$ cat config.mk
export PLATFORM = ihp-sg13g2
export DESIGN_NAME = rom_read_arbiter_flat
export DESIGN_NICKNAME = d
export VERILOG_FILES = /design/src/rtl/rom_arb_pkg.sv /design/src/rtl/rom_arb_if.sv /design/src/rtl/rr_picker.sv /design/src/rtl/rom_read_arbiter.sv /design/src/flat_wrapper.sv
export SDC_FILE = /design/constraint.sdc
export NUM_CORES = 1
export LEC_CHECK = 0
export ABC_AREA = 1
export BUFFER_PORTS_ARGS = -buffer_cell sg13g2_buf_2
export CAP_MARGIN = 0
export CORE_ASPECT_RATIO = 1.4
export CORE_MARGIN = 20
export CORE_UTILIZATION = 50
export DETAILED_ROUTE_END_ITERATION = 16
export GPL_TIMING_DRIVEN = 0
export PLACE_DENSITY = 0.87
export SYNTH_ARGS = -nofsm -noshare
export SYNTH_HDL_FRONTEND = slang
export SYNTH_HIERARCHICAL = 1
export SYNTH_SLANG_ARGS = --single-unit
export TNS_END_PERCENT = 20
$ cat constraint.sdc
create_clock -name clk -period 1.1 [get_ports clk]
set_input_delay 0.11 -clock clk [delete_from_list [all_inputs] [get_ports clk]]
set_output_delay 0.11 -clock clk [all_outputs]
set_load 0.01 [all_outputs]
$ cat src/rtl/rom_arb_pkg.sv
// Shared types and default sizing for the message-ROM read arbiter.
// The FSM encoding lives here so the top and any future siblings agree on it.
package rom_arb_pkg;

    typedef enum logic [1:0] {
        IDLE  = 2'd0,
        BURST = 2'd1,
        DRAIN = 2'd2
    } state_t;

    localparam int DEFAULT_NUM_REQ = 4;
    localparam int DEFAULT_MSG_LEN = 32;
    localparam int DEFAULT_ADDR_W  = 5;
    localparam int DEFAULT_DATA_W  = 8;

    // Width of an index into a requester vector; never narrower than one bit.
    function automatic int idx_width(input int n);
        return (n > 1) ? $clog2(n) : 1;
    endfunction

endpackage

$ cat src/rtl/rom_arb_if.sv
// Core/ROM-facing bundle of the arbiter: request/grant/done per core,
// ROM address and data, and the delayed read-data stream.
interface rom_arb_if #(
    parameter int NUM_REQ = rom_arb_pkg::DEFAULT_NUM_REQ,
    parameter int ADDR_W  = rom_arb_pkg::DEFAULT_ADDR_W,
    parameter int DATA_W  = rom_arb_pkg::DEFAULT_DATA_W
) ();

    logic [NUM_REQ-1:0] req;
    logic [NUM_REQ-1:0] grant;
    logic [NUM_REQ-1:0] done;
    logic [ADDR_W-1:0]  rom_address;
    logic [DATA_W-1:0]  rom_q;
    logic               rd_valid;
    logic [ADDR_W-1:0]  rd_index;
    logic [DATA_W-1:0]  rd_data;

    // The arbiter side.
    modport slave (
        input  req,
        input  rom_q,
        output grant,
        output done,
        output rom_address,
        output rd_valid,
        output rd_index,
        output rd_data
    );

    // The environment side: cracking cores plus the ROM itself.
    modport master (
        output req,
        output rom_q,
        input  grant,
        input  done,
        input  rom_address,
        input  rd_valid,
        input  rd_index,
        input  rd_data
    );

endinterface

$ cat src/rtl/rr_picker.sv
// Combinational round-robin selector: first set request bit found when
// scanning upward (with wrap) from the priority pointer.
module rr_picker #(
    parameter int NUM_REQ = 4,
    parameter int IDX_W   = 2
) (
    input  logic [NUM_REQ-1:0] req_i,
    input  logic [IDX_W-1:0]   rr_ptr_i,
    output logic [NUM_REQ-1:0] winner_o,
    output logic [IDX_W-1:0]   winner_idx_o
);

    logic             found;
    logic [IDX_W-1:0] cand;

    always_comb begin
        winner_o     = '0;
        winner_idx_o = '0;
        found        = 1'b0;
        cand         = '0;
        for (int off = 0; off < NUM_REQ; off++) begin
            cand = IDX_W'((int'(rr_ptr_i) + off) % NUM_REQ);
            if (!found && req_i[cand]) begin
                found           = 1'b1;
                winner_o[cand]  = 1'b1;
                winner_idx_o    = cand;
            end
        end
    end

endmodule

$ cat src/rtl/rom_read_arbiter.sv
// Shares one message ROM among several cores: each grant is a fixed,
// non-abortable burst of MSG_LEN reads delivered two cycles after the address.
module rom_read_arbiter
    import rom_arb_pkg::*;
#(
    parameter int NUM_REQ = DEFAULT_NUM_REQ,
    parameter int MSG_LEN = DEFAULT_MSG_LEN,
    parameter int ADDR_W  = DEFAULT_ADDR_W,
    parameter int DATA_W  = DEFAULT_DATA_W
) (
    input  logic      clk,
    input  logic      reset,
    rom_arb_if.slave  bus
);

    localparam int IDX_W = idx_width(NUM_REQ);
    localparam int CNT_W = ADDR_W + 1;
    localparam logic [CNT_W-1:0]  TERM_CNT = CNT_W'(MSG_LEN);
    localparam logic [ADDR_W-1:0] LAST_IDX = ADDR_W'(MSG_LEN - 1);

    state_t             state_q;
    logic [NUM_REQ-1:0] grant_q;
    logic [NUM_REQ-1:0] done_q;
    logic [IDX_W-1:0]   rr_ptr_q;
    logic [IDX_W-1:0]   rr_ptr_d;
    logic [CNT_W-1:0]   cnt_q;
    logic [CNT_W-1:0]   cnt_d;

    logic               s1_valid_q;
    logic [ADDR_W-1:0]  s1_index_q;
    logic               rd_valid_q;
    logic [ADDR_W-1:0]  rd_index_q;
    logic [DATA_W-1:0]  rd_data_q;

    logic [NUM_REQ-1:0] winner;
    logic [IDX_W-1:0]   winner_idx;

    rr_picker #(
        .NUM_REQ (NUM_REQ),
        .IDX_W   (IDX_W)
    ) u_picker (
        .req_i        (bus.req),
        .rr_ptr_i     (rr_ptr_q),
        .winner_o     (winner),
        .winner_idx_o (winner_idx)
    );

    // Pointer moves just past the winner so it becomes lowest priority next time.
    assign rr_ptr_d = (int'(winner_idx) == NUM_REQ - 1) ? '0 : winner_idx + 1'b1;
    assign cnt_d    = cnt_q + 1'b1;

    always_ff @(posedge clk or posedge reset) begin
        if (reset) begin
            state_q    <= IDLE;
            grant_q    <= '0;
            done_q     <= '0;
            rr_ptr_q   <= '0;
            cnt_q      <= '0;
            s1_valid_q <= 1'b0;
            s1_index_q <= '0;
            rd_valid_q <= 1'b0;
            rd_index_q <= '0;
            rd_data_q  <= '0;
        end else begin
            // Stage 1 tracks the address issued this cycle; stage 2 lines up
            // with the ROM's registered output.
            s1_valid_q <= (state_q == BURST);
            if (state_q == BURST) begin
                s1_index_q <= cnt_q[ADDR_W-1:0];
            end
            rd_valid_q <= s1_valid_q;
            if (s1_valid_q) begin
                rd_index_q <= s1_index_q;
                rd_data_q  <= bus.rom_q;
            end
            done_q <= (s1_valid_q && s1_index_q == LAST_IDX) ? grant_q : '0;

            case (state_q)
                IDLE: begin
                    if (|bus.req) begin
                        state_q  <= BURST;
                        grant_q  <= winner;
                        rr_ptr_q <= rr_ptr_d;
                        cnt_q    <= '0;
                    end
                end
                BURST: begin
                    if (cnt_d == TERM_CNT) begin
                        state_q <= DRAIN;
                        cnt_q   <= '0;
                    end else begin
                        cnt_q <= cnt_d;
                    end
                end
                DRAIN: begin
                    // Leave once the last byte (and its done pulse) is out.
                    if (|done_q) begin
                        state_q <= IDLE;
                        grant_q <= '0;
                    end
                end
                default: begin
                    state_q <= IDLE;
                    grant_q <= '0;
                end
            endcase
        end
    end

    assign bus.rom_address = (state_q == BURST) ? cnt_q[ADDR_W-1:0] : '0;
    assign bus.grant       = grant_q;
    assign bus.done        = done_q;
    assign bus.rd_valid    = rd_valid_q;
    assign bus.rd_index    = rd_index_q;
    assign bus.rd_data     = rd_data_q;

endmodule

$ cat src/flat_wrapper.sv
// flat-port wrapper written by rule: the top's interface ports become plain ports
module rom_read_arbiter_flat import rom_arb_pkg::*;
#(
    parameter int NUM_REQ = DEFAULT_NUM_REQ,
    parameter int MSG_LEN = DEFAULT_MSG_LEN,
    parameter int ADDR_W  = DEFAULT_ADDR_W,
    parameter int DATA_W  = DEFAULT_DATA_W
)
  (clk, reset, bus_req, bus_rom_q, bus_grant, bus_done, bus_rom_address, bus_rd_valid, bus_rd_index, bus_rd_data);
  rom_arb_if #(.NUM_REQ(NUM_REQ), .ADDR_W(ADDR_W), .DATA_W(DATA_W)) bus_i ();
  input  logic clk;
  input  logic reset;
  input wire logic [$bits(bus_i.req)-1:0] bus_req;
  input wire logic [$bits(bus_i.rom_q)-1:0] bus_rom_q;
  output wire logic [$bits(bus_i.grant)-1:0] bus_grant;
  output wire logic [$bits(bus_i.done)-1:0] bus_done;
  output wire logic [$bits(bus_i.rom_address)-1:0] bus_rom_address;
  output wire logic [$bits(bus_i.rd_valid)-1:0] bus_rd_valid;
  output wire logic [$bits(bus_i.rd_index)-1:0] bus_rd_index;
  output wire logic [$bits(bus_i.rd_data)-1:0] bus_rd_data;
  assign bus_i.req = bus_req;
  assign bus_i.rom_q = bus_rom_q;
  assign bus_grant = bus_i.grant;
  assign bus_done = bus_i.done;
  assign bus_rom_address = bus_i.rom_address;
  assign bus_rd_valid = bus_i.rd_valid;
  assign bus_rd_index = bus_i.rd_index;
  assign bus_rd_data = bus_i.rd_data;
  rom_read_arbiter #(.NUM_REQ(NUM_REQ), .MSG_LEN(MSG_LEN), .ADDR_W(ADDR_W), .DATA_W(DATA_W)) u_core (.clk(clk), .reset(reset), .bus(bus_i));
endmodule
==> results of run 1 <==
[critical path, delay by kind of cell, from the launching register on]
kind            cells  cell delay [ps]
simple gates        8              530
buf+inv             4              280
compound gates      1               90
flops               1              210
[cells by family (layout without fill, tap and decap cells)]
logic type	Yosys count	count (layout)	share of synthesized area
buffers and inverters	29	111	0.0663
and+or+nand+nor	117	117	0.279
xor gates and xnor gates	3	3	0.0122
DFF	38	38	0.523
muxes	10	10	0.0510
AOI/OAI and AO/OA	25	25	0.0688
[metrics by stage]
stage / util / hold WS [ps] / cells
floorplan: - / 192 / 222
global placement: 0.585 / 193 / 262
detailed placement: 0.594 / 195 / 271
CTS: 0.646 / 79.2 / 302
global route: 0.655 / 78.0 / 304
finish: 0.655 / 87.0 / 304
[state kept, by name (all words and copies together) (netlist names)]
register / flops
u_core/bus.rd_index: 5
u_core/rr_ptr_q: 2
u_core/cnt_q: 6
u_core/s1_index_q: 5
u_core/bus.grant: 4
u_core/bus.rd_data: 8
u_core/bus.done: 4
u_core/bus.rd_valid: 1
u_core/s1_valid_q: 1
u_core/state_q: 2
[synthesized netlist by cell type]
cell      count  area (um2)
a21o_1        5        63.5
a21oi_1       4        36.3
and2_1        1        9.07
buf_1         1        7.26
buf_16        1        45.4
buf_2         2        18.1
buf_4         2        29.0
dfrbpq_1     38        1860
inv_1        19         103
inv_2         3        21.8
inv_4         1        10.9
mux2_1       10         181
nand2_1      33         240
nand2_2      14         152
nand2b_1      1        9.07
nand3_1      19         172
nor2_1       27         196
nor2_2        6        65.3
nor2b_1       9        81.6
nor2b_2       1        12.7
nor3_1        6        54.4
o21ai_1      16         145
xnor2_1       3        43.5
[where the power goes]
part           total [mW]  internal, mW  switching [mW]
Sequential           1.83          1.83               0
Clock               0.670         0.356           0.313
Combinational      0.0944        0.0344          0.0600
Total                2.59          2.22           0.373
[final timing paths]
path                       slack (ps)                      to          startpoint  depth (start not counted)
max in group asynchronous         360  u_core/bus.rd_index[1]               reset                          5
max reg2reg                      -140     u_core/bus.grant[2]  u_core/rr_ptr_q[0]                         13
min reg2reg                       220     u_core/bus.rd_valid   u_core/s1_valid_q                          0
min in group asynchronous         250      u_core/bus.done[3]               reset                          3
max                              -140     u_core/bus.grant[2]  u_core/rr_ptr_q[0]                         13
min                                90   u_core/bus.rd_data[2]        bus_rom_q[2]                          2
[final cells by class]
| type | count | area, um2 |
|---|---|---|
| Buffer | 6 | 99.8 |
| Clock buffer | 14 | 167 |
| Sequential cell | 38 | 1870 |
| Inverter | 23 | 140 |
| Multi-Input combinational cell | 155 | 1510 |
| Timing Repair Buffer | 66 | 599 |
| Fill cell | 331 | 2320 |
| Clock inverter | 2 | 10.9 |
[per-layer routing]
metal,vias to the layer above,GRT usage
Metal5,-,0
Metal3,73,0.0737
Metal1,901,-
Metal2,763,0.187
Metal4,0,0.000928
[timing repair]
item,in CTS,in global routing
pin swaps,8,4
resized for setup,11,11
setup endpoints to repair,12,13
setup buffers,15,2
==> flow_summary_export.csv, run 1 <==
group,metric,value,unit
floorplanning,pin_count,41,
drt,dr.pass1.iters,4,
place,io_buffer_count,40,
floorplanning,start_util,0.530,
outcome,status,"finished with violations",
drt,drc,0,
setup_path,cp-end-kind,"register",
outcome,violations,"setup timing",
sta,finClkSkew,5.61,ps
setup_path,cp_cell_sequence,"buf_16 -> buf_16 -> nand2_2 -> inv_2 -> nor2_2 -> nand2_2 -> nand2_2 -> buf_1 -> nand3_1 -> nor2b_1 -> nand2_1 -> nand2_1 -> o21ai_1",
sta,finalSetupViolations,6,
global_route,grt_overflow,0,
synth,ys_seq_area_frac,0.523,
finish,n_antenna_cell,0,
sta,finalWorstPathRequiredPeriod,1240,ps
place,gp_congestion,0.517,
sta,fmax,808,MHz
finish,final_common_cell,"buf_2",
cts,insertion_delay,220,ps
sta,max-slew-margin-rel,0.902,
synth,synth.distinct_cells,23,
synth,synth_area,0.00356,mm2
cts,cts_tree,"done",
drt,drt-vias-per-instance,5.71,
drt,finalWirelength,7040,um
drt,post_drt_wl_per_cell,23.1,um
place,dp_hpwl,5320,um
drt,vias,1737,
sta,drv_fanout,0,
global_route,grt_start_max_net_pins,9,
drt,wl_metal2,4120,um
setup_path,cpMaxStageDelayCell,"dfrbpq_2",
floorplanning,n_tap_cell,0,
hold_path,hp-class,"in -> reg",
sta,finalCritPeriodShare,1.12,
sta,slew_violations,0,
cts,cts.sinks,38,
drt,ant_nets,0,
cts,htreeDepth,3,
drt,wl_metal3,2450,um
cts,clockRootBuffer,"buf_4",
cts,ctsLongestPathBuffers,2,
synth,synthesis.nets,236,
power,cellPowerDensity,589,mW/mm2
setup_path,cp_data_required_time,1190,ps
finish,fin_nets,313,
sta,tightest_slew,246,ps
finish,final_cell_mix,"buf_2, dfrbpq_1, nand2_1",
drt,dr.max_layer_used,"Metal4",
floorplanning,core,0.00671,mm2
power,total_power,2.59,mW
global_route,track_usage,0.0617,
synth,avgSynthCellArea,16.0,um2
sta,setup_ws,-137,ps
run,cap_violations,0,
drt,wl_metal4,459,um
power,vdd.ir_drop.worst,0.00521,V
synth,synth_cells,222,
setup_path,critical_path_class,"reg -> reg",
finish,final_area,0.00440,mm2
setup_path,cp_max_fo,7,
floorplanning,die_w,111,um
global_route,first_global_vias,1651,
floorplanning,die-area,0.0156,mm2
place,pre_cts_slack,-330,ps
finish,drive_gt1_frac,0.319,
setup_path,critPathMaxStageDelay,210,ps
place,dpl_cell_area,0.00399,mm2
cts,path_clk_slew,40,ps
sta,setup-tns-final,-501,ps
cts,holdBufCountCts,0,
floorplanning,die_h,140,um
setup_path,worstPathArrival,1320,ps
synth,yosys_warnings,5,
power,p_leak,174,nW
synth,synth_seq_cells,38,
sta,final_hold_viol_count,0,
sta,rsz0062_at_grt,"yes",
drt,drt_iter0_drc,92,
setup_path,cp_common_cell,"nand2_2",
setup_path,startpoint_type,"register",
floorplanning,rows,25,
global_route,grt_pass1_wl,10700,um
global_route,antenna_found_initial,0,
finish,area_growth,23.5,%
cts,numCtsBuffers,9,
No activity file was read; power rests on OpenSTA's default activity.
==> inputs of run 2 (changes only) <==
- PLACE_DENSITY: 0.87 -> 0.81
==> flow_summary_export.csv, run 2 (same netlist as run 1, synthesis figures left out) <==
group,metric,value,unit
sta,finalSetupViolations,6,
place,dp_hpwl,4910,um
finish,final_common_cell,"buf_2",
setup_path,cp_data_required_time,1190,ps
cts,insertion_delay,220,ps
setup_path,path_depth,13,
sta,finClkSkew,7.06,ps
sta,fmax,825,MHz
floorplanning,die-area,0.0156,mm2
power,p_leak,171,nW
floorplanning,start_util,0.530,
finish,final_area,0.00437,mm2
outcome,status,"finished with violations",
cts,holdBufCountCts,0,
drt,drt_iter0_drc,89,
floorplanning,rows,25,
finish,area_growth,22.8,%
setup_path,cp_cell_sequence,"buf_16 -> buf_16 -> nand2_2 -> inv_2 -> nor2_2 -> nand2_2 -> buf_1 -> nand3_1 -> nor3_1 -> nor2b_1 -> nand2_1 -> nand2_1 -> o21ai_1",
setup_path,cpMaxStageDelayCell,"dfrbpq_2",
global_route,first_global_vias,1620,
global_route,grt_pass1_wl,10000,um
cts,htreeDepth,3,
place,io_buffer_count,40,
place,dpl_cell_area,0.00400,mm2
sta,setup_ws,-112,ps
drt,dr.pass1.iters,4,
cts,numCtsBuffers,9,
setup_path,reg2regPathDepth,13,
setup_path,timing.critical_path.buf_inv,4,
setup_path,worstPathArrival,1300,ps
hold_path,hold_depth,2,
setup_path,cp-end-kind,"register",
finish,nFillCells,355,
drt,finalWirelength,6430,um
cts,ctsLongestPathBuffers,2,
floorplanning,core,0.00671,mm2
sta,rsz0062_at_grt,"yes",
outcome,violations,"setup timing",
cts,clockRootBuffer,"buf_4",
cts,path_clk_slew,40,ps
finish,largest_reg_flops,8,
global_route,track_usage,0.0592,
sta,finalCritPeriodShare,1.10,
run,cap_violations,0,
setup_path,critPathMaxStageDelay,210,ps
drt,drt-vias-per-instance,5.59,
sta,setup-tns-final,-537,ps
sta,slew_violations,0,
drt,ant_nets,0,
finish,drive_gt1_frac,0.303,
global_route,antenna_found_initial,0,
floorplanning,die_h,140,um
drt,drc,0,
setup_path,cp_max_fo,8,
place,gp_congestion,0.510,
floorplanning,n_tap_cell,0,
sta,drv_fanout,0,
finish,n_antenna_cell,0,
power,cellPowerDensity,591,mW/mm2
setup_path,worst_path_dominant_cell_family,"simple AND/OR/NAND/NOR gates",
drt,wl_metal3,2410,um
drt,vias,1699,
sta,max-slew-margin-rel,0.908,
sta,tightest_slew,232,ps
power,vdd.ir_drop.worst,0.00960,V
setup_path,critical_path_class,"reg -> reg",
global_route,grt_start_max_net_pins,9,
setup_path,startpoint_type,"register",
finish,final_cell_mix,"buf_2, dfrbpq_1, nand2_1",
floorplanning,die_w,111,um
drt,wl_metal4,244,um
sta,finalWorstPathRequiredPeriod,1210,ps
global_route,grt_overflow,0,
drt,wl_metal2,3780,um
drt,post_drt_wl_per_cell,21.2,um
floorplanning,pin_count,41,
cts,cts.sinks,38,
hold_path,hp-class,"in -> reg",
cts,cts_tree,"done",
finish,fin_nets,313,
sta,final_hold_viol_count,0,
==> run 2: changes by cell type in the layout (fill, tap and decap cells not counted) <==
| cell | before | now |
|---|---|---|
| nor2_1 | 19 | 21 |
| buf_1 | 29 | 28 |
| nor2_2 | 14 | 12 |
| buf_2 | 43 | 44 |
| dfrbpq_1 | 35 | 37 |
| dfrbpq_2 | 3 | 1 |
| nor3_1 | 4 | 6 |
| nor3_2 | 2 | 0 |
==> run 2: path summary, 6_finish.rpt <==
kind / end / start / slack, ps
setup / recovery: u_core/bus.grant[2] / u_core/rr_ptr_q[0] / -110
hold / removal: u_core/bus.rd_data[7] / bus_rom_q[7] / 80
setup reg to reg: u_core/bus.grant[2] / u_core/rr_ptr_q[0] / -110
hold reg to reg: u_core/bus.rd_valid / u_core/s1_valid_q / 210
max in group asynchronous: u_core/state_q[1] / reset / 330
min in group asynchronous: u_core/bus.grant[3] / reset / 230
==> run 2: where the power goes <==
| group | internal (mW) | total (mW) | switching [mW] |
|---|---|---|---|
| sequential | 1.83 | 1.83 | 0 |
| combinational | 0.0343 | 0.0925 | 0.0581 |
| clock | 0.356 | 0.667 | 0.311 |
| total | 2.22 | 2.59 | 0.369 |
==> run 2: timing repair <==
item	in CTS	in global routing
setup buffers	14	2
gates resized for setup	13	3
cloned	0	0
setup endpoints to repair	11	10
pin swaps	6	4
endpoints found under the hold margin	0	0
==> run 2: cell type report <==
type | instances | area [um2] | area share
plain buffers | 6 | 99.8 | 0.0228
clock buffers | 14 | 167 | 0.0382
clock inverters | 2 | 10.9 | 0.00249
inverters | 23 | 140 | 0.0320
multi-input cells | 155 | 1490 | 0.341
flip-flops and latches | 38 | 1860 | 0.426
repair buffers | 66 | 601 | 0.137
==> run 2: metal layers <==
layer   vias up  share of wire  track usage
Metal2      749           0.59        0.170
Metal3       40           0.37       0.0769
Metal1      910              -            -
Metal4        0          0.038      0.00247
Metal5        -              0            0
==> run 2: per-stage QoR <==
step	power, mW	std cells	util	setup WS [ps]	hold slack, ps
4_1_cts	2.60	302	0.647	-93.9	76.5
5_1_grt	2.66	304	0.651	-221	66.6
2_1_floorplan	1.90	222	-	28.1	192
3_3_place_gp	1.93	262	0.585	-157	194
6_report	2.59	304	0.651	-112	84.5
3_5_place_dp	1.93	272	0.595	-342	195
==> inputs of run 3 (changes only) <==
- CAP_MARGIN: 0 -> 20
- CORE_UTILIZATION: 50 -> 49
- CTS_BUF_LIST: not set -> sg13g2_buf_8
- PLACE_DENSITY: 0.81 -> 0.8
==> flow_summary_export.csv, run 3 (same netlist as run 1, synthesis figures left out) <==
group,metric,value,unit
global_route,track_usage,0.0571,
power,p_leak,172,nW
setup_path,r2r_slack,-120,ps
place,gp_congestion,0.500,
cts,clockRootBuffer,"buf_8",
sta,slew_violations,0,
finish,fin_nets,313,
run,cap_violations,0,
place,placed_cells,271,
finish,largest_reg_flops,8,
global_route,grt.metal3_usage,0.0746,
hold_path,hp-class,"in -> reg",
drt,dr.pass1.iters,4,
drt,post_drt_wl_per_cell,21.4,um
outcome,violations,"setup timing",
floorplanning,start_util,0.527,
floorplanning,n_tap_cell,0,
global_route,grt_overflow,0,
setup_path,cp-end-kind,"register",
global_route,grt_pass1_wl,9910,um
power,vdd.ir_drop.worst,0.00596,V
global_route,first_global_vias,1540,
finish,final_cell_mix,"buf_2, dfrbpq_1, nand2_1",
setup_path,startpoint_type,"register",
sta,finalSetupViolations,6,
setup_path,cp_common_cell,"nand2_2",
setup_path,reg2regPathDepth,11,
cts,htreeDepth,3,
floorplanning,rows,25,
sta,final_hold_viol_count,0,
cts,ctsLongestPathBuffers,2,
setup_path,r2r_end,"u_core/rr_ptr_q[1]",
finish,fin_cells,304,
setup_path,worstPathArrival,1250,ps
cts,numCtsBuffers,9,
setup_path,critPathMaxStageDelay,200,ps
global_route,antenna_found_initial,0,
sta,tightest_slew,264,ps
floorplanning,die-area,0.0158,mm2
setup_path,cpMaxStageDelayCell,"dfrbpq_2",
drt,drt_iter0_drc,80,
finish,area_growth,25.6,%
place,dpl_cell_area,0.00399,mm2
finish,final_common_cell,"buf_2",
sta,finClkSkew,3.33,ps
global_route,grt_busiest_layer,"Metal2",
finish,final_area,0.00447,mm2
global_route,grt_start_max_net_pins,9,
floorplanning,core,0.00676,mm2
drt,ant_nets,0,
floorplanning,pin_count,41,
finish,drive_gt1_frac,0.322,
setup_path,startpoint,"u_core/rr_ptr_q[0]",
setup_path,cp_max_fo,7,
finish,nFillCells,340,
drt,vias,1670,
setup_path,critical_path_class,"reg -> reg",
sta,finalCritPeriodShare,1.11,
drt,finalWirelength,6510,um
sta,fmax,822,MHz
setup_path,crit_path_end,"u_core/rr_ptr_q[1]",
setup_path,cp_data_required_time,1130,ps
floorplanning,die_w,112,um
global_route,use_metal2,0.166,
place,dp_hpwl,4980,um
cts,cts_tree,"done",
power,total_power,2.91,mW
sta,whs,141,ps
setup_path,reg2reg_from,"u_core/rr_ptr_q[0]",
cts,cts.sinks,38,
drt,drc,0,
cts,path_clk_slew,30,ps
floorplanning,die_h,141,um
sta,setup_ws,-116,ps
power,cellPowerDensity,650,mW/mm2
finish,post-route-util,0.661,
cts,insertion_delay,160,ps
outcome,status,"finished with violations",
finish,regArea,0.00187,mm2
finish,multiInputGateArea,0.00152,mm2
finish,n_antenna_cell,0,
setup_path,worst_path_dominant_cell_family,"simple AND/OR/NAND/NOR gates",
sta,drv_fanout,0,
global_route,grt_use_metal4,0,
sta,max-slew-margin-rel,0.895,
sta,rsz0062_at_grt,"yes",
setup_path,path_depth,11,
setup_path,timing.critical_path.buf_inv,2,
setup_path,cp_cell_sequence,"buf_2 -> inv_4 -> nand2_1 -> nand2_2 -> nand2_2 -> nor2_2 -> nand2_2 -> nor2b_2 -> nor2_2 -> xnor2_1 -> o21ai_1",
hold_path,hp-start,"bus_rom_q[0]",
place,io_buffer_count,40,
drt,drt-vias-per-instance,5.49,
sta,finalWorstPathRequiredPeriod,1220,ps
## run 3: cell count changes in the layout (fill, tap and decap cells not counted), sizes merged
cell,delta
buf,-5
inv,+5
## run 3: timing repair
item	in CTS	in global routing
pin swaps	9	14
hold buffers	0	0
endpoints found under the setup margin	10	10
hold endpoints to repair	0	0
setup buffers	10	7
resized for setup	11	11
## run 3: area by class of cell
cell class / instances / share of cell area
Clock buffer: 9 / 0.0475
Buffer: 6 / 0.0223
Multi-Input combinational cell: 155 / 0.340
Timing Repair Buffer: 66 / 0.133
Inverter: 23 / 0.0313
Sequential cell: 38 / 0.417
Clock inverter: 7 / 0.00852
## run 3: metal layers
layer | vias to the layer above | wire length [um]
Metal2 | 722 | 3850
Metal1 | 904 | -
Metal3 | 44 | 2420
Metal5 | - | 0
Metal4 | 0 | 238
## run 3: how the worst min path moves through the flow
stage | to | slack, ps | depth (start not counted)
after global placement | u_core/bus.rd_valid | 190 | 0
after CTS | u_core/bus.rd_data[5] | 140 | 2
after detailed placement | u_core/bus.rd_valid | 210 | 0
final | u_core/bus.rd_data[0] | 140 | 2
after floorplan | u_core/bus.rd_valid | 190 | 0
after global routing | u_core/bus.rd_data[0] | 140 | 2
## run 3: stage by stage
| step | TNS [ps] | worst slack (ps) |
|---|---|---|
| floorplan | 0 | 28.1 |
| global placement | -5480 | -147 |
| detailed placement | -1510 | -335 |
| CTS | -389 | -91.5 |
| global route | -1070 | -194 |
| finish | -510 | -116 |
## run 3: report_power, final
group          switching (mW)  internal, mW  total (mW)
logic                  0.0613        0.0372      0.0986
registers                   0          1.83        1.83
clock network           0.356         0.619       0.975
total                   0.417          2.49        2.91
